[src/rtl/uart_arb_pkg.sv]
`default_nettype none
// ============================================================================
// Module   : uart_arb_pkg
// Brief    : Shared types and constants for the UART transmit arbiter:
//            FSM state encoding, UART frame timing constants, default frame
//            length derivation and the grant index width helper.
// Revision : 1.0 - initial release
// ============================================================================
package uart_arb_pkg;

    // Arbiter FSM states, explicitly 2 bits wide
    typedef enum logic [1:0] {
        ARB   = 2'd0,
        ISSUE = 2'd1,
        WAIT  = 2'd2,
        LOCK  = 2'd3
    } arb_state_t;

    // UART bit period in clocks (100 MHz / 230400 baud) and bits per frame
    // (start + 8 data + parity + stop)
    localparam int BAUD_DIV   = 434;
    localparam int FRAME_BITS = 11;

    // Minimum clocks one byte occupies the line, and the default reservation:
    // the minimum rounded up to the next multiple of 100 clocks (4774 -> 4800)
    localparam int FRAME_CYCLES_MIN     = BAUD_DIV * FRAME_BITS;
    localparam int DEFAULT_FRAME_CYCLES = ((FRAME_CYCLES_MIN + 99) / 100) * 100;

    // Width of a requester index; never less than one bit
    function automatic int GRANT_W(input int n);
        return (n > 1) ? $clog2(n) : 1;
    endfunction

endpackage : uart_arb_pkg
`default_nettype wire

[src/rtl/rr_pick.sv]
`default_nettype none
// ============================================================================
// Module   : rr_pick
// Brief    : Combinational round-robin picker. Returns the first request at
//            or after the pointer (wrapping). With i_hold_en set, only the
//            request at the pointer position is considered.
// Revision : 1.0 - initial release
// ============================================================================
module rr_pick #(
    parameter int N  = 4,
    parameter int PW = 2
) (
    input  logic [N-1:0]  i_req,
    input  logic [PW-1:0] i_ptr,
    input  logic          i_hold_en,
    output logic [N-1:0]  o_grant,
    output logic [PW-1:0] o_idx,
    output logic          o_any
);

    localparam int c_sw = PW + 1;

    // Scan from the pointer upwards, wrapping modulo N; first hit wins
    always_comb begin : p_pick
        logic [PW:0]   w_sum;
        logic [PW-1:0] w_pos;
        o_grant = '0;
        o_idx   = '0;
        o_any   = 1'b0;
        w_sum   = '0;
        w_pos   = '0;
        if (i_hold_en) begin
            if (i_req[i_ptr]) begin
                o_grant[i_ptr] = 1'b1;
                o_idx          = i_ptr;
                o_any          = 1'b1;
            end
        end else begin
            for (int k = 0; k < N; k++) begin
                w_sum = {1'b0, i_ptr} + c_sw'(k);
                if (w_sum >= c_sw'(N)) begin
                    w_sum = w_sum - c_sw'(N);
                end
                w_pos = w_sum[PW-1:0];
                if (!o_any && i_req[w_pos]) begin
                    o_grant[w_pos] = 1'b1;
                    o_idx          = w_pos;
                    o_any          = 1'b1;
                end
            end
        end
    end

endmodule : rr_pick
`default_nettype wire

[src/rtl/uart_tx_arbiter.sv]
`default_nettype none
// ============================================================================
// Module   : uart_tx_arbiter
// Brief    : Round-robin arbiter with message locking in front of the UART
//            transmitter. Accepts one byte at a time, issues a one-cycle
//            tx_data_valid pulse and paces bytes with its own frame timer,
//            since the transmitter has no busy flag.
//            Optional macro UART_ARB_LOCK_TIMEOUT_EN: releases a lock whose
//            holder stays idle for LOCK_TIMEOUT cycles (pulses lock_abort).
// Revision : 1.0 - initial release
// ============================================================================
module uart_tx_arbiter
    import uart_arb_pkg::*;
#(
    parameter int NUM_REQ      = 4,
    parameter int FRAME_CYCLES = DEFAULT_FRAME_CYCLES,
    parameter int TIMER_W      = 13,
    parameter int LOCK_TIMEOUT = 8191
) (
    input  logic                        clk,
    input  logic                        reset_n,
    input  logic [NUM_REQ-1:0]          req_valid,
    input  logic [8*NUM_REQ-1:0]        req_data,
    input  logic [NUM_REQ-1:0]          req_last,
    output logic [NUM_REQ-1:0]          req_ready,
    output logic                        tx_data_valid,
    output logic [7:0]                  tx_data,
    output logic [GRANT_W(NUM_REQ)-1:0] grant_id,
    output logic                        busy,
    output logic                        lock_abort
);

    localparam int GW = GRANT_W(NUM_REQ);

    // WAIT counts down to zero, so the load value is two less than the
    // frame: one cycle spent in ISSUE, one extra for the terminal zero
    localparam logic [TIMER_W-1:0] c_frame_load = TIMER_W'(FRAME_CYCLES - 2);

    // Parameter sanity checks at elaboration
    if (FRAME_CYCLES < 3) begin : g_chk_frame_min
        $error("uart_tx_arbiter: FRAME_CYCLES must be at least 3");
    end
    if ((FRAME_CYCLES - 2) >= (2 ** TIMER_W)) begin : g_chk_frame_fit
        $error("uart_tx_arbiter: TIMER_W too narrow for FRAME_CYCLES");
    end
    if ((LOCK_TIMEOUT < 1) || (LOCK_TIMEOUT > (2 ** TIMER_W))) begin : g_chk_lock_fit
        $error("uart_tx_arbiter: LOCK_TIMEOUT out of range for TIMER_W");
    end
    if ((NUM_REQ < 2) || (NUM_REQ > 8)) begin : g_chk_num_req
        $error("uart_tx_arbiter: NUM_REQ must be 2..8");
    end

`ifdef UART_ARB_LOCK_TIMEOUT_EN
    localparam logic [TIMER_W-1:0] c_lock_load = TIMER_W'(LOCK_TIMEOUT - 1);
`endif

    arb_state_t          r_state,   w_state_nxt;
    logic [TIMER_W-1:0]  r_timer,   w_timer_nxt;
    logic [7:0]          r_tx_data, w_tx_data_nxt;
    logic [GW-1:0]       r_grant,   w_grant_nxt;
    logic [GW-1:0]       r_rr_ptr,  w_rr_ptr_nxt;
    logic                r_locked,  w_locked_nxt;
    logic                r_armed;

    logic [NUM_REQ-1:0]  w_req_en;
    logic [NUM_REQ-1:0]  w_grant_vec;
    logic [GW-1:0]       w_idx;
    logic                w_any;
    logic                w_hold;
    logic                w_pick_en;
    logic [GW-1:0]       w_pick_ptr;
    logic [GW-1:0]       w_ptr_after;

    // In LOCK the pointer is the holder and the picker only looks there.
    // r_armed keeps req_ready low while reset is held and for the first
    // cycle after release, so every output is zero during reset.
    assign w_hold      = (r_state == LOCK);
    assign w_pick_en   = r_armed && ((r_state == ARB) || (r_state == LOCK));
    assign w_pick_ptr  = w_hold ? r_grant : r_rr_ptr;
    assign w_req_en    = req_valid & {NUM_REQ{w_pick_en}};
    assign w_ptr_after = (r_grant == GW'(NUM_REQ - 1)) ? '0 : r_grant + GW'(1);

    rr_pick #(
        .N  (NUM_REQ),
        .PW (GW)
    ) u_pick (
        .i_req     (w_req_en),
        .i_ptr     (w_pick_ptr),
        .i_hold_en (w_hold),
        .o_grant   (w_grant_vec),
        .o_idx     (w_idx),
        .o_any     (w_any)
    );

    assign req_ready = w_grant_vec;
    assign tx_data   = r_tx_data;
    assign grant_id  = r_grant;
    assign busy      = (r_state != ARB);

    // Next-state and strobe logic for the arbitration FSM
    always_comb begin
        w_state_nxt   = r_state;
        w_timer_nxt   = r_timer;
        w_tx_data_nxt = r_tx_data;
        w_grant_nxt   = r_grant;
        w_rr_ptr_nxt  = r_rr_ptr;
        w_locked_nxt  = r_locked;
        tx_data_valid = 1'b0;
        lock_abort    = 1'b0;
        case (r_state)
            ARB: begin
                if (w_any) begin
                    w_tx_data_nxt = req_data[{w_idx, 3'b000} +: 8];
                    w_grant_nxt   = w_idx;
                    w_locked_nxt  = !req_last[w_idx];
                    w_state_nxt   = ISSUE;
                end
            end
            ISSUE: begin
                tx_data_valid = 1'b1;
                w_timer_nxt   = c_frame_load;
                w_state_nxt   = WAIT;
            end
            WAIT: begin
                if (r_timer == '0) begin
                    if (r_locked) begin
                        w_state_nxt = LOCK;
`ifdef UART_ARB_LOCK_TIMEOUT_EN
                        w_timer_nxt = c_lock_load;
`endif
                    end else begin
                        w_rr_ptr_nxt = w_ptr_after;
                        w_state_nxt  = ARB;
                    end
                end else begin
                    w_timer_nxt = r_timer - TIMER_W'(1);
                end
            end
            LOCK: begin
                // A byte from the holder always beats the idle timeout
                if (w_any) begin
                    w_tx_data_nxt = req_data[{w_idx, 3'b000} +: 8];
                    w_grant_nxt   = w_idx;
                    w_locked_nxt  = !req_last[w_idx];
                    w_state_nxt   = ISSUE;
                end
`ifdef UART_ARB_LOCK_TIMEOUT_EN
                else if (r_timer == '0) begin
                    lock_abort   = 1'b1;
                    w_locked_nxt = 1'b0;
                    w_rr_ptr_nxt = w_ptr_after;
                    w_state_nxt  = ARB;
                end else begin
                    w_timer_nxt = r_timer - TIMER_W'(1);
                end
`endif
            end
            default: begin
                w_state_nxt = ARB;
            end
        endcase
    end

    // State and datapath registers, cleared asynchronously
    always_ff @(posedge clk or negedge reset_n) begin
        if (!reset_n) begin
            r_state   <= ARB;
            r_timer   <= '0;
            r_tx_data <= '0;
            r_grant   <= '0;
            r_rr_ptr  <= '0;
            r_locked  <= 1'b0;
        end else begin
            r_state   <= w_state_nxt;
            r_timer   <= w_timer_nxt;
            r_tx_data <= w_tx_data_nxt;
            r_grant   <= w_grant_nxt;
            r_rr_ptr  <= w_rr_ptr_nxt;
            r_locked  <= w_locked_nxt;
        end
    end

    // Arming flag: first clock after reset release enables acceptance
    always_ff @(posedge clk or negedge reset_n) begin
        if (!reset_n) begin
            r_armed <= 1'b0;
        end else begin
            r_armed <= 1'b1;
        end
    end

endmodule : uart_tx_arbiter
`default_nettype wire

[config.mk]
export PLATFORM = asap7
export DESIGN_NAME = uart_tx_arbiter
export DESIGN_NICKNAME = d
export VERILOG_FILES = /design/src/rtl/uart_arb_pkg.sv /design/src/rtl/rr_pick.sv /design/src/rtl/uart_tx_arbiter.sv
export SDC_FILE = /design/constraint.sdc
export NUM_CORES = 1
export LEC_CHECK = 0
export BUFFER_PORTS_ARGS = -buffer_cell BUFx2_ASAP7_75t_R
export CAP_MARGIN = 0
export CORE_MARGIN = 1
export CORE_UTILIZATION = 50
export CORNER = TC
export DETAILED_ROUTE_END_ITERATION = 8
export PLACE_DENSITY_LB_ADDON = 0.08
export REMOVE_ABC_BUFFERS = 1
export SLEW_MARGIN = 30
export SYNTH_ARGS = -nofsm -noshare
export SYNTH_HDL_FRONTEND = slang
export SYNTH_SLANG_ARGS = --single-unit
[constraint.sdc]
# times in ps, capacitances in fF
create_clock -name clk -period 435 [get_ports clk]
set_clock_uncertainty 10 [all_clocks]
set_input_delay 21.75 -clock clk [delete_from_list [all_inputs] [get_ports clk]]
set_output_delay 21.75 -clock clk [all_outputs]
set_load 5 [all_outputs]
Yosys cells after proc, flatten, opt, wreduce, memory -nomap -nowiden
Cells that the tools add are included.
{ "op_classes": {"n_addsub": 9, "n_eq_ne": 7, "mux": 63, "n_bitwise": 5, "order_cmp": 15, "n_reduce_logical": 23, "shift": 1} }
{ "op_table": {"columns": ["cell", "n"], "rows": [
  ["$mux W2", 19],
  ["$mux W4", 9],
  ["$shiftx A32 B6 Y8", 1],
  ["$pmux W13 S2", 1],
  ["$mux W1", 21],
  ["$lt A2 B3 Y1 const B", 6],
  ["$logic_not A13 Y1", 1],
  ["$mux W13", 1],
  ["$sub A13 B1 Y13 const B", 1],
  ["$bmux W1 S2", 6],
  ["$or A4 B4 Y4", 3],
  ["$demux W1 S2", 5],
  ["$ge A2 B1 Y1 const B", 5],
  ["$ge A3 B3 Y1 const B", 3],
  ["$logic_and A1 B1 Y1", 9],
  ["$sub A2 B1 Y2 const B", 4],
  ["$add A2 B2 Y3 const B", 2],
  ["$eq A2 B2 Y1 const B", 3],
  ["$pmux W2 S3", 1],
  ["$reduce_and A2 Y1", 3],
  ["$and A4 B4 Y4", 1],
  ["$logic_not A1 Y1", 4],
  ["$ne A2 B2 Y1 const B", 2],
  ["$reduce_bool A2 Y1", 2],
  ["other kinds (10)", 10]
]} }
{ "word_totals": {"regBits": 29} }

Logic depth before layout (Yosys ltp)
Gate-level depths: netlist of the first run.
{ "depth": {"depth_word": 24, "ltp_mapped": 10, "depth_no_buf": 7} }

Cells and area by module
Synthesis of the first run repeated with hierarchy kept, for this count alone.
{ "unflattened": {"cells_unflattened": 302, "area_unflattened_um2": 37.252} }
{ "by_module_without_submodules": {"columns": ["mod", "instances", "cells_per_inst", "area_per_inst_um2"], "rows": [
  ["uart_tx_arbiter", 1, 242, 31.114],
  ["rr_pick", 1, 60, 6.138]
]} }

Worst setup path after synthesis of the first run
No wires, ideal clock.
{ "synth_timing": {"path_type": "reg-to-reg", "startpoint": "register r_state[0]", "endpoint": "register r_tx_data[3], in the netlist tx_data[3]", "required_time_ps": 405.0, "path_stages_with_launch": 11, "path_slack_ps": 41.2, "t_arrival_ps": 363.8, "synth_period_minus_slack_ps": 393.8, "cell_sequence": "DFFASRHQNx1 > BUFx6f > OA21x2 > AOI21x1 > BUFx6f > AOI221x1 > OR5x1 > NAND2x1 > BUFx6f > OA21x2 > AO222x2"} }
{ "synth_between": {"elab_chain_len": 22, "elab_cells_between_ends": 59} }
{ "synth_rtl": {"columns": ["element", "line", "text"], "rows": [
  ["start: declaration", "uart_tx_arbiter.sv:57", "arb_state_t r_state, w_state_nxt;"],
  ["start signal: assignment", "uart_tx_arbiter.sv:174", "r_state <= w_state_nxt;"],
  ["$eq A2 B2 Y1", "uart_tx_arbiter.sv:77, uart_tx_arbiter.sv:78, uart_tx_arbiter.sv:110", null],
  ["$mux W2", "uart_tx_arbiter.sv:79", "assign w_pick_ptr = w_hold ? r_grant : r_rr_ptr;"],
  ["$ge A2 B3 Y1 or $sub A2 B1 Y2 (tied branches)", "rr_pick.sv:41, rr_pick.sv:42", null],
  ["$mux W2", "rr_pick.sv:41", "if (w_sum >= c_sw'(N)) begin"],
  ["$mux W2", "rr_pick.sv:32", "if (i_hold_en) begin"],
  ["$bmux W1 S2", "rr_pick.sv:45", "if (!o_any && i_req[w_pos]) begin"],
  ["$mux W1 (implied by the code)", "rr_pick.sv:45", null],
  ["$mux W1", "rr_pick.sv:45", null],
  ["[6 not listed]", null, null],
  ["$logic_and A1 B1 Y1", "rr_pick.sv:45", null],
  ["$mux W1", "rr_pick.sv:45", null],
  ["$mux W1", "rr_pick.sv:32", null],
  ["$logic_not A1 Y1", "rr_pick.sv:45", null],
  ["$logic_and A1 B1 Y1", "rr_pick.sv:45", null],
  ["$mux W2 or $mux W1 (tied branches)", "rr_pick.sv:45", null],
  ["$mux W2 or $mux W1 (tied branches)", "rr_pick.sv:32", null],
  ["$shiftx A32 B6 Y8 or $reduce_and A2 Y1 (tied branches)", null, null],
  ["end signal: assignment", "uart_tx_arbiter.sv:176", "r_tx_data <= w_tx_data_nxt;"],
  ["end: declaration", "uart_tx_arbiter.sv:59", "logic [7:0] r_tx_data, w_tx_data_nxt;"]
]} }
Several ways; a longest one is shown, not always the timed one. The select of a mux whose other input is x is not followed.
A chain may end at the register's enable or synchronous reset.

Final worst setup path of the first run
{ "layout_timing": {"startpoint": "register r_state[0]", "endpoint": "register r_tx_data[0], in the netlist tx_data[0]"} }
Same word-level chain as after synthesis.

==> summary.md, run 1 <==
| Metric | Value |
|---|---|
| Required @ worst endpoint | `~470 ps` |
| Post-route DRC violation count | `0` |
| Top Usage Layer GRT | `M2` |
| Drt initial violations | `~120` |
| Port Buf Inserts | `57` |
| Worst Reg2Reg Path Length in Cells | `8` |
| Max-slew violations | `0` |
| Clock power share | `under 10%` |
| Detailed-placement wirelength estimate | `approximately 570 µm` |
| Proportion of netlist area held by the largest area contributor | `31.0%` |
| Sum of internal, switching and leakage power | `roughly 680 µW` |
| Mapped cell area | `about 36 µm²` |
| Post-detailed-route wirelength per cell | `~1.7 µm` |
| Internal Dissipation | `about 370 µW` |
| Overall overflow remaining after global route | `0` |
| Portion of total power attributed to sequential cells | `17.8%` |
| Cell types occupying the most area after synthesis | `DFFASRHQNx1 31%, AO21x1 8.6%, AND3x1 6.2%` |
| Number of max-capacitance violations reported | `0` |
| Routed M4 length | `87 µm` |
| Final Hold Vio Count | `0` |
| Cell Pwr Density | `15500 nW/µm²` |
| Kind of path behind the tightest hold check | `in -> reg` |
| Area Overhead vs Synth | `23.2%` |
| Standby leakage power | `0.0330 µW` |
| Netlist cell types | `42` |
| Clock-pin transition on the worst setup and hold timing paths | `about 30 ps` |
| Portion of the clock cycle consumed by the worst path in the final layout | `around 97%` |
| Vias in the first global route | `roughly 2700` |
| Layout filler cell count | `~400` |
| GR Util M2 | `a little under a fifth` |
| Routability-driven placement congestion ratio | `between 0.5 and 0.6` |
| Endpoint of the worst setup timing path | `tx_data[0]` |
| Combinational group share of total power | `between 70% and 80%` |
| Clock tree from TritonCTS | `done` |
| Gate count of the mapped netlist | `278` |
| Beginning of the critical path | `r_state[0]` |
| Vertical extent of the die | `between 10 and 15 µm` |
| Buffer type at the clock tree root | `BUFx2` |
| Starting density of the core | `between 50 and 60%` |
| Setup slack of the worst register-to-register path | `roughly 13 ps` |
| Worst relative slew slack | `59.4%` |
| Worst setup SP type | `flop` |
| Least-Margin Pin Slew | `around 130 ps` |
| Critical path capture point type | `flop` |
| Class of the most critical setup path | `reg -> reg` |
| Total clock buffers created by CTS | `5` |
| Endpoint of the worst register-to-register path | `tx_data[0]` |
| Antenna diode count | `0` |
| DR pass1 iterations | `2` |
| M2 wire length | `276 µm` |
| Fraction of final layout cells sized beyond drive strength 1 | `about two fifths` |
| Sequential element share of the synthesized area | `between 30 and 40%` |
| M3 demand-to-capacity share in global routing | `~16%` |
| Largest net degree at the start of global routing | `30` |
| M4 demand-to-capacity share in global routing | `3.36%` |
| Post-synthesis cell type with the largest combined area | `DFFASRHQNx1` |
| Clock period minus final worst setup slack | `between 400 and 500 ps` |
| Worst hold slack | `4.93 ps` |
| Wire length of the first global-routing pass | `about 1200 µm` |
| H-Tree Depth | `2` |
| Core Footprint | `around 68 µm²` |
| Synth Warn # | `1` |
| Net Switching | `approximately 310 µW` |
| Crit path arrival time | `457 ps` |
| Maximum clock frequency | `between 2 and 2.5 GHz` |
| Total wire length after detailed routing | `756 µm` |
| Clock Sink Count | `29` |
| IO Count | `just under 60` |
| Post-synthesis sequential element count | `29` |
| Full die area | `109 µm²` |
| Post-layout nets | `~420` |
| Worst-case vdd ir drop | `slightly below 4 mV` |
| Average cell area after synthesis | `roughly 0.13 µm²` |
| Clock insertion delay at the later pin of the skew report | `slightly above 50 ps` |
| Max clock buf depth | `2` |
| Via density | `between 6 and 7` |
| Outcome | `finished, final reports clean` |
| Switching portion of total power | `45.9%` |
| GRT Total Usage | `8.50%` |
| Post-route antenna net violation count | `0` |
| Origin of the critical flop-to-flop path | `r_state[0]` |
| Final setup violation count | `0` |
| Chip Width | `~10 µm` |
| Vias after detailed routing | `around 3000` |
| Routed wire length on M3 | `358 µm` |
| Number of placement rows | `30` |
| Crit path max fanout | `12` |
worst max-delay path, stage by stage, from the launching register on:
cell	delay [ps]
DFFASRHQNx1	85
BUFx6f	30
NOR2x2	14
AO21x1	58
NAND2x1	35
NAND3x1	49
NAND2x1	49
OA21x2	39
AO222x2	40
cell type report:
| type | instances | area (µm²) | share of cell area [%] |
|---|---|---|---|
| Inverter | 30 | 1.31 | 3.00 |
| Tap cell | 60 | 1.75 | 4.00 |
| Sequential cell | 29 | 11.0 | 25.1 |
| Multi-Input combinational cell | 201 | 21.2 | 48.4 |
| Clock buffer | 8 | 0.919 | 2.10 |
| Tie cell | 31 | 1.36 | 3.10 |
| Timing Repair Buffer | 82 | 6.24 | 14.3 |
cell usage in the layout (no fill, tap or decap), types with 8 or more instances in the layout:
master and n:
OR3x1 17, AO21x1 35, BUFx2 77, DFFASRHQNx1 29
OA21x2 18, AND3x1 25, AND2x2 13, TIEHIx1 30
INVx1 30, BUFx3 8, NAND2x1 18
metrics by stage:
step | util [%] | TNS (ps) | worst slack [ps] | instance area, µm² | instances
floorplan | - | -44.6 | -9.30 | 34.8 | 291
global route | 64.5 | -0.276 | -0.276 | 43.7 | 441
global placement | 61.0 | 0 | 6.95 | 41.4 | 416
detailed placement | 61.0 | 0 | 0.660 | 41.4 | 416
CTS | 63.8 | 0 | 1.66 | 43.2 | 436
finish | 64.5 | 0 | 13.2 | 43.7 | 441
cell families (layout without fill, tap and decap cells):
| kind of cell | after synthesis | count (layout) | share of synthesized area (%) |
|---|---|---|---|
| other | 2 | 31 | 0.246 |
| buffers and inverters | 46 | 120 | 9.36 |
| and+or+nand+nor | 109 | 109 | 28.8 |
| AOI/OAI and AO/OA | 86 | 86 | 27.9 |
| xor gates and xnor gates | 6 | 6 | 2.75 |
| DFF | 29 | 29 | 31.0 |
layer usage:
metal	part of all wire [%]	vias up
M1	-	1164
M2	37	1528
M3	47	193
M4	12	38
M5	4.5	0
M6	0	0
M7	0	-
Yosys cell counts, drive strengths merged:
cell type / instances
AO21: 35
INV: 30
DFFASRHQN: 29
AND3: 26
NAND2: 19
OA21: 18
OR3: 18
BUF: 16
AND2: 13
AND4: 8
NOR2: 8
AOI21: 7
AO222: 6
OAI21: 6
OR2: 5
OR4: 5
XOR2: 4
OA31: 3
AND5: 2
AO31: 2
AO32: 2
AOI211: 2
NOR3: 2
OA211: 2
OR5: 2
XNOR2: 2
AO221: 1
AO22: 1
AOI221: 1
NAND3: 1
TIEHI: 1
TIELO: 1
registers in the layout, indices dropped and copies added (netlist names):
register	cells
grant_id	2
r_timer	13
r_locked	1
tx_data	8
r_state	2
r_rr_ptr	2
r_armed	1
how the worst min path moves through the flow:
stage            startpoint           to  slack, ps  cells past startpoint
6_report       req_data[21]   tx_data[5]          5                      3
5_1_grt        req_data[19]   tx_data[3]          2                      3
4_1_cts        req_data[27]   tx_data[3]        0.2                      3
3_5_place_dp        reset_n   tx_data[3]         39                      1
3_3_place_gp        reset_n      r_armed         38                      1
2_1_floorplan       reset_n  grant_id[0]         -9                      0
power groups by stage:
stage,combinational [µW],sequential [µW],clock (µW)
global route,511,122,68.0
global placement,470,127,0
CTS,482,121,65.3
detailed placement,472,127,0
floorplan,384,128,0
finish,491,121,64.0
repair_timing:
item                                   in CTS  in global routing
setup buffers                               1                  1
setup endpoints to repair                   3                 10
pin swaps                                   0                  1
hold buffers                               11                  4
resized for setup                           0                  2
endpoints found under the hold margin      37                  4
gates cloned                                0                  0
Note: power is estimated with default switching activity, not from simulation.
==> run 2: changes to the inputs <==
- SLEW_MARGIN: 30 -> 25
- clock period: 435 -> 430 ps (I/O delays scaled with it)
==> summary.md, run 2 (same netlist as run 1, synthesis figures left out) <==
| Metric | Value |
|---|---|
| Outcome | `finished, final reports clean` |
| Most prevalent standard cell on the critical path | `OA21x2` |
| Chip Width | `10.4 µm` |
| Worst-case vdd ir drop | `about 4.1 mV` |
| Beginning of the critical path | `r_state[1]` |
| Area Overhead vs Synth | `22.8%` |
| Final design utilization | `roughly 64%` |
| Switching portion of total power | `between 40% and 50%` |
| Register ranked first by flip-flop count | `r_timer` |
| Max clock buf depth | `2` |
| Vertical extent of the die | `roughly 10 µm` |
| Starting density of the core | `52.4%` |
| Core Footprint | `67.8 µm²` |
| Setup slack of the worst register-to-register path | `19 ps` |
| Worst-path cell chain | `BUFx6f > OA21x2 > AO21x1 > AND2x2 > OA21x2 > OAI21x1 > OA21x2 > OA21x2 > BUFx2` |
| Buffer type at the clock tree root | `BUFx2` |
| Post-detailed-route wirelength per cell | `1.77 µm` |
| Drt initial violations | `100` |
| Overall overflow remaining after global route | `0` |
| Standby leakage power | `between 0.03 and 0.04 µW` |
| Critical path capture point type | `output pin` |
| Sequential cell area | `around 11 µm²` |
| Clock tree from TritonCTS | `done` |
| Clock power share | `9.2%` |
| Fraction of final layout cells sized beyond drive strength 1 | `39.7%` |
| Final Hold Vio Count | `0` |
| Portion of the clock cycle consumed by the worst path in the final layout | `96.3%` |
| Worst hold path startpoint | `req_data[16]` |
| DP Area | `41.2 µm²` |
| Destination of the worst hold path | `tx_data[0]` |
| Full die area | `around 110 µm²` |
| Vias in the first global route | `about 2700` |
| Post-route antenna net violation count | `0` |
| Crit path arrival time | `between 300 and 400 ps` |
| Multi-input gate area | `21.2 µm²` |
| Final instance count without filler cells | `440` |
| Antenna diode count | `0` |
| Maximum clock frequency | `roughly 2.4 GHz` |
| Port Buf Inserts | `57` |
| Clock-pin transition on the worst setup and hold timing paths | `between 30 and 40 ps` |
| Vias after detailed routing | `just under 3000` |
| Origin of the critical flop-to-flop path | `r_state[1]` |
| Portion of total power attributed to sequential cells | `between 15 and 20%` |
| Number of max-capacitance violations reported | `0` |
| Total clock buffers created by CTS | `5` |
| GRT Total Usage | `around 8.7%` |
| Clock insertion delay at the later pin of the skew report | `51 ps` |
| Largest net degree at the start of global routing | `30` |
| Internal Dissipation | `~360 µW` |
| Post-route DRC violation count | `0` |
| DR pass1 iterations | `4` |
| Unrepaired setup endpoints after global routing | `no` |
| Largest register FFs | `13` |
| Crit path max fanout | `11` |
| Clock period minus final worst setup slack | `about 410 ps` |
| Via density | `6.76` |
| Crit path max-delay cell type | `DFFASRHQNx1` |
| Worst Reg2Reg Path Length in Cells | `8` |
| Endpoint of the worst register-to-register path | `tx_data[1]` |
| Class of the most critical setup path | `reg -> out` |
| Wire length of the first global-routing pass | `~1200 µm` |
| Layout filler cell count | `414` |
| Least-Margin Pin Slew | `~140 ps` |
| Final setup violation count | `0` |
| Final non-filler cell area | `around 44 µm²` |
| IO Count | `just under 60` |
| Number of placement rows | `30` |
| Routability-driven placement congestion ratio | `between 0.5 and 0.6` |
| Net Switching | `between 300 and 400 µW` |
| Worst relative slew slack | `57.5%` |
| Detailed-placement wirelength estimate | `around 580 µm` |
| Sum of internal, switching and leakage power | `681 µW` |
| Total wire length after detailed routing | `a little under 800 µm` |
| Largest stage delay on the critical path | `approximately 70 ps` |
| Kind of path behind the tightest hold check | `in -> reg` |
| Leading cell type in the layout, fill and taps excluded | `BUFx2` |
| H-Tree Depth | `2` |
| Combinational group share of total power | `between 70% and 80%` |
| Commonest cells after routing, fill and taps aside | `77 x BUFx2, 35 x AO21x1, 30 x INVx1, 30 x TIEHIx1, 29 x DFFASRHQNx1` |
| Cell Pwr Density | `between 15000 and 20000 nW/µm²` |
| Required @ worst endpoint | `~400 ps` |
| Total Negative Setup Slacks | `0 ps` |
| Worst hold path stage count | `3` |
| Post-layout nets | `421` |
| # placed instances | `slightly above 400` |
| Worst setup SP type | `flop` |
| Clock Sink Count | `29` |
| Max-slew violations | `0` |
## run 2: cell types whose count changed in the layout (fill, tap and decap cells not counted)
cell / before / now
BUFx10: 1 / 2
BUFx3: 8 / 7
BUFx8: 2 / 0
INVx4: 0 / 1
OR3x1: 17 / 18
OR3x2: 1 / 0
## run 2: power groups by stage
stage / combinational [µW] / sequential, µW / clock (µW)
finish: 499 / 120 / 62.6
CTS: 493 / 120 / 63.8
global placement: 470 / 129 / 0
global route: 519 / 121 / 66.6
detailed placement: 473 / 129 / 0
floorplan: 388 / 130 / 0
## run 2: worst max-delay path by stage
stage | endpoint | slack (ps)
3_5_place_dp | r_locked | -7
5_1_grt | req_ready[1] | 1
6_report | req_ready[1] | 16
3_3_place_gp | tx_data[2] | 0.07
2_1_floorplan | tx_data[0] | -14
4_1_cts | tx_data[1] | 5
## run 2: metrics by stage
step                hold slack (ps)  setup WS (ps)
floorplan                     -9.66          -14.3
global placement               39.5         0.0743
detailed placement             39.5          -7.42
CTS                           0.118           4.73
global route                 0.0779          0.998
finish                         4.64           15.8
## run 2: layout make-up
type                    instances  share of cell area, %
inverters                      30                   3.01
well taps                      60                   4.01
flip-flops and latches         29                   25.2
clock buffers                   7                   1.77
clock inverters                 1                  0.201
repair buffers                 81                   14.1
tie cells                      31                   3.11
multi-input cells             201                   48.5
## run 2: critical path: cells and delay by family (launching register included)
family | cells | cell delay, ps
AOI/OAI and AO/OA | 6 | 167
buffers and inverters | 2 | 54
DFF | 1 | 70
and+or+nand+nor | 1 | 38
## run 2: repair_timing
item                                   in CTS  in global routing
setup buffers                               3                  0
hold buffers                               12                  3
resized for setup                           0                  1
endpoints found under the hold margin      37                  3
setup endpoints to repair                  10                  9
## run 2: layer usage
metal	GRT usage (%)	vias to the layer above	wire length (µm)
M2	19.6	1574	272
M6	0	0	0
M5	2.65	0	32
M4	3.84	40	96
M7	0	-	0
M1	-	1161	-
M3	16.4	199	378
==> run 3: changes to the inputs <==
- ABC_AREA: unset -> 1
- CELL_PAD_IN_SITES_DETAIL_PLACEMENT: unset -> 0
- CELL_PAD_IN_SITES_GLOBAL_PLACEMENT: unset -> 1
- CORE_UTILIZATION: 50 -> 44
==> summary.md, run 3 <==
| Metric | Value |
|---|---|
| Register ranked first by flip-flop count | `r_timer` |
| Starting density of the core | `between 40% and 50%` |
| Class of the most critical setup path | `reg -> out` |
| Crit path arrival time | `roughly 430 ps` |
| Worst-path cell chain | `BUFx6f > INVx8 > NAND2x2 > OAI21x1 > BUFx3 > XNOR2x2 > OAI21x1 > NAND2x2 > NOR2x2 > BUFx3 > AO32x1 > AO21x1 > AO21x1 > BUFx3` |
| Wire length of the first global-routing pass | `approximately 1500 µm` |
| Origin of the critical flop-to-flop path | `r_state[1]` |
| Total wire length after detailed routing | `between 900 and 1000 µm` |
| Endpoint of the worst register-to-register path | `tx_data[1]` |
| Maximum clock frequency | `2.15 GHz` |
| Mapped cell area | `40.9 µm²` |
| Most numerous cell types in the synthesized netlist | `41 x AOI21x1, 37 x INVx1, 35 x AO21x1` |
| Worst setup SP type | `flop` |
| Post-route setup slack | `-34.9 ps` |
| Family with the most delay on the worst path | `compound AO/OA/AOI/OAI gates` |
| Final setup violation count | `13` |
| DR pass1 iterations | `3` |
| Detailed-placement wirelength estimate | `roughly 750 µm` |
| Beginning of the critical path | `r_state[1]` |
| Vias after detailed routing | `roughly 3600` |
| Required @ worst endpoint | `roughly 400 ps` |
| Gate count of the mapped netlist | `between 300 and 400` |
| Synth Warn # | `1` |
| Commonest register cell after synthesis | `DFFASRHQNx1` |
| Post-layout nets | `about 570` |
| Clock tree from TritonCTS | `done` |
| Max clock buf depth | `2` |
| Largest stage delay on the critical path | `~68 ps` |
| Routability-driven placement congestion ratio | `approximately 0.58` |
| Cell types occupying the most area after synthesis | `DFFASRHQNx1 27%, AOI21x1 12%, OAI21x1 8.3%` |
| Kind of path behind the tightest hold check | `in -> reg` |
| Unrepaired setup endpoints after global routing | `yes` |
| Final design utilization | `~65%` |
| Portion of the clock cycle consumed by the worst path in the final layout | `108%` |
| Core Footprint | `between 90 and 100 µm²` |
| Layout filler cell count | `508` |
| Buffer type at the clock tree root | `BUFx2` |
| Area Overhead vs Synth | `44.1%` |
| Clock Sink Count | `29` |
| Antenna diode count | `0` |
| Netlist cell types | `33` |
| CP Depth | `14` |
| Top-count cell post-synth | `AOI21x1` |
| Post-synthesis sequential element count | `29` |
| Via density | `between 5 and 6` |
| Clock-pin transition on the worst setup and hold timing paths | `between 30 and 40 ps` |
| Proportion of netlist area held by the largest area contributor | `26.9%` |
| Least-Margin Pin Slew | `132 ps` |
| GRT Total Usage | `8.71%` |
| Worst Reg2Reg Path Length in Cells | `16` |
| Multi-input gate area | `~26 µm²` |
| Routed M4 length | `between 60 and 70 µm` |
| Commonest cells after routing, fill and taps aside | `95 x BUFx2, 72 x BUFx3, 41 x AOI21x1` |
| Number of max-capacitance violations reported | `0` |
| Crit path max-delay cell type | `DFFASRHQNx1` |
| Full die area | `135 µm²` |
| Port Buf Inserts | `between 50 and 60` |
| Clock period minus final worst setup slack | `between 400 and 500 ps` |
| Critical path capture point type | `output pin` |
| Fraction of registers with async set or reset after synthesis | `100%` |
| Drt initial violations | `36` |
| Final Hold Vio Count | `0` |
| Setup slack of the worst register-to-register path | `-21 ps` |
| Overall overflow remaining after global route | `0` |
| Routed wire length on M3 | `490 µm` |
| Number of placement rows | `35` |
| Chip Width | `roughly 12 µm` |
| Most prevalent standard cell on the critical path | `BUFx3` |
| Endpoint of the worst setup timing path | `req_ready[0]` |
| Clock insertion delay at the later pin of the skew report | `52 ps` |
| Max-slew violations | `0` |
| Crit path max fanout | `5` |
| Vertical extent of the die | `between 10 and 15 µm` |
| M2 wire length | `345 µm` |
| Fraction of final layout cells sized beyond drive strength 1 | `around 43%` |
| Largest net degree at the start of global routing | `30` |
| Vias in the first global route | `~3500` |
| Post-route DRC violation count | `0` |
| Leading cell type in the layout, fill and taps excluded | `BUFx2` |
| Total clock buffers created by CTS | `5` |
| Outcome | `finished, violations left` |
| Largest register FFs | `13` |
| Sequential element share of the synthesized area | `26.9%` |
| Average cell area after synthesis | `0.125 µm²` |
| Post-route antenna net violation count | `0` |
| IO Count | `59` |
| H-Tree Depth | `2` |
| Buffers plus inverters on the worst setup path | `5` |
| Failing checks | `negative setup slack` |
| Worst relative slew slack | `58.7%` |
| Worst hold path startpoint | `req_data[1]` |
| Post-detailed-route wirelength per cell | `approximately 1.6 µm` |
| Post-synthesis cell type with the largest combined area | `DFFASRHQNx1` |
| Sequential cell area | `~11 µm²` |
## run 3: cell count changes in the layout (fill, tap and decap cells not counted), moves of 14 or more
| cell | before | now |
|---|---|---|
| AOI21x1 | 7 | 41 |
| NOR2x1 | 7 | 29 |
| AND3x1 | 25 | 11 |
| BUFx3 | 7 | 72 |
| OAI21x1 | 6 | 29 |
| BUFx2 | 77 | 95 |
## run 3: worst min path at each step
stage                              to  slack, ps  depth (start not counted)
after floorplan           grant_id[0]        -10                          0
after global placement     tx_data[5]         36                          1
after detailed placement   tx_data[5]         37                          1
after CTS                  tx_data[1]        0.3                          5
after global routing       tx_data[1]        0.5                          5
final                      tx_data[1]          1                          5
## run 3: metrics by stage
stage	hold slack, ps	instance area [µm²]	instances	setup TNS (ps)	setup WS (ps)
2_1_floorplan	-9.66	40.6	347	-1901	-158
3_3_place_gp	35.7	53.3	541	-41.9	-10.0
3_5_place_dp	37.2	53.3	541	-90.3	-16.5
4_1_cts	0.300	58.2	596	-258	-36.1
5_1_grt	0.471	58.9	602	-510	-51.8
6_report	1.19	58.9	602	-295	-34.9
## run 3: logic make-up (layout without fill, tap and decap cells)
family | count (synthesis) | in the layout | share of synthesized area [%]
flip-flops | 29 | 29 | 26.9
AO/OA/AOI/OAI | 116 | 116 | 30.6
AND/OR/NAND/NOR | 121 | 121 | 30.8
buffers and inverters | 54 | 229 | 9.10
other | 2 | 31 | 0.214
XOR/XNOR | 6 | 6 | 2.36
## run 3: worst register-to-register path, stage by stage (launching register included)
cell and delay [ps]:
DFFASRHQNx1 70, BUFx6f 30, XNOR2x2 35, NAND2x1 11, BUFx6f 22, OAI21x1 26, AOI21x1 23, NOR2x2 21
BUFx3 24, NOR2x1 12, AOI21x1 23, NOR2x2 18, BUFx3 20, AOI21x1 32, OA21x2 36, OAI21x1 11
AOI21x1 13
## run 3: cell type report
cell class,count,share of cell area [%]
multi-input cells,243,44.7
repair buffers,177,25.6
flip-flops and latches,29,18.7
inverters,44,3.79
well taps,70,3.47
tie cells,31,2.30
clock buffers,7,1.31
clock inverters,1,0.149
## run 3: per-layer routing
layer  part of all wire (%)  vias to the layer above  global-route usage, %
M3                       52                      149                   18.5
M1                        -                     1463                      -
M7                        0                        -                      0
M2                       36                     1947                   18.7
M5                      4.7                        0                   3.06
M6                        0                        0                      0
M4                      7.3                       42                   1.95
## run 3: timing repair
item                                    in CTS  in global routing
hold endpoints to repair                    38                  3
pin swaps                                   29                 23
cloned                                       1                  0
endpoints found under the setup margin      13                 14
hold buffers                                33                  3
resized for setup                           10                  3
setup buffers                               13                  4
Power of run 3 is not shown: default switching activity piles up to over one toggle a cycle in this logic, so the estimate is an artifact.
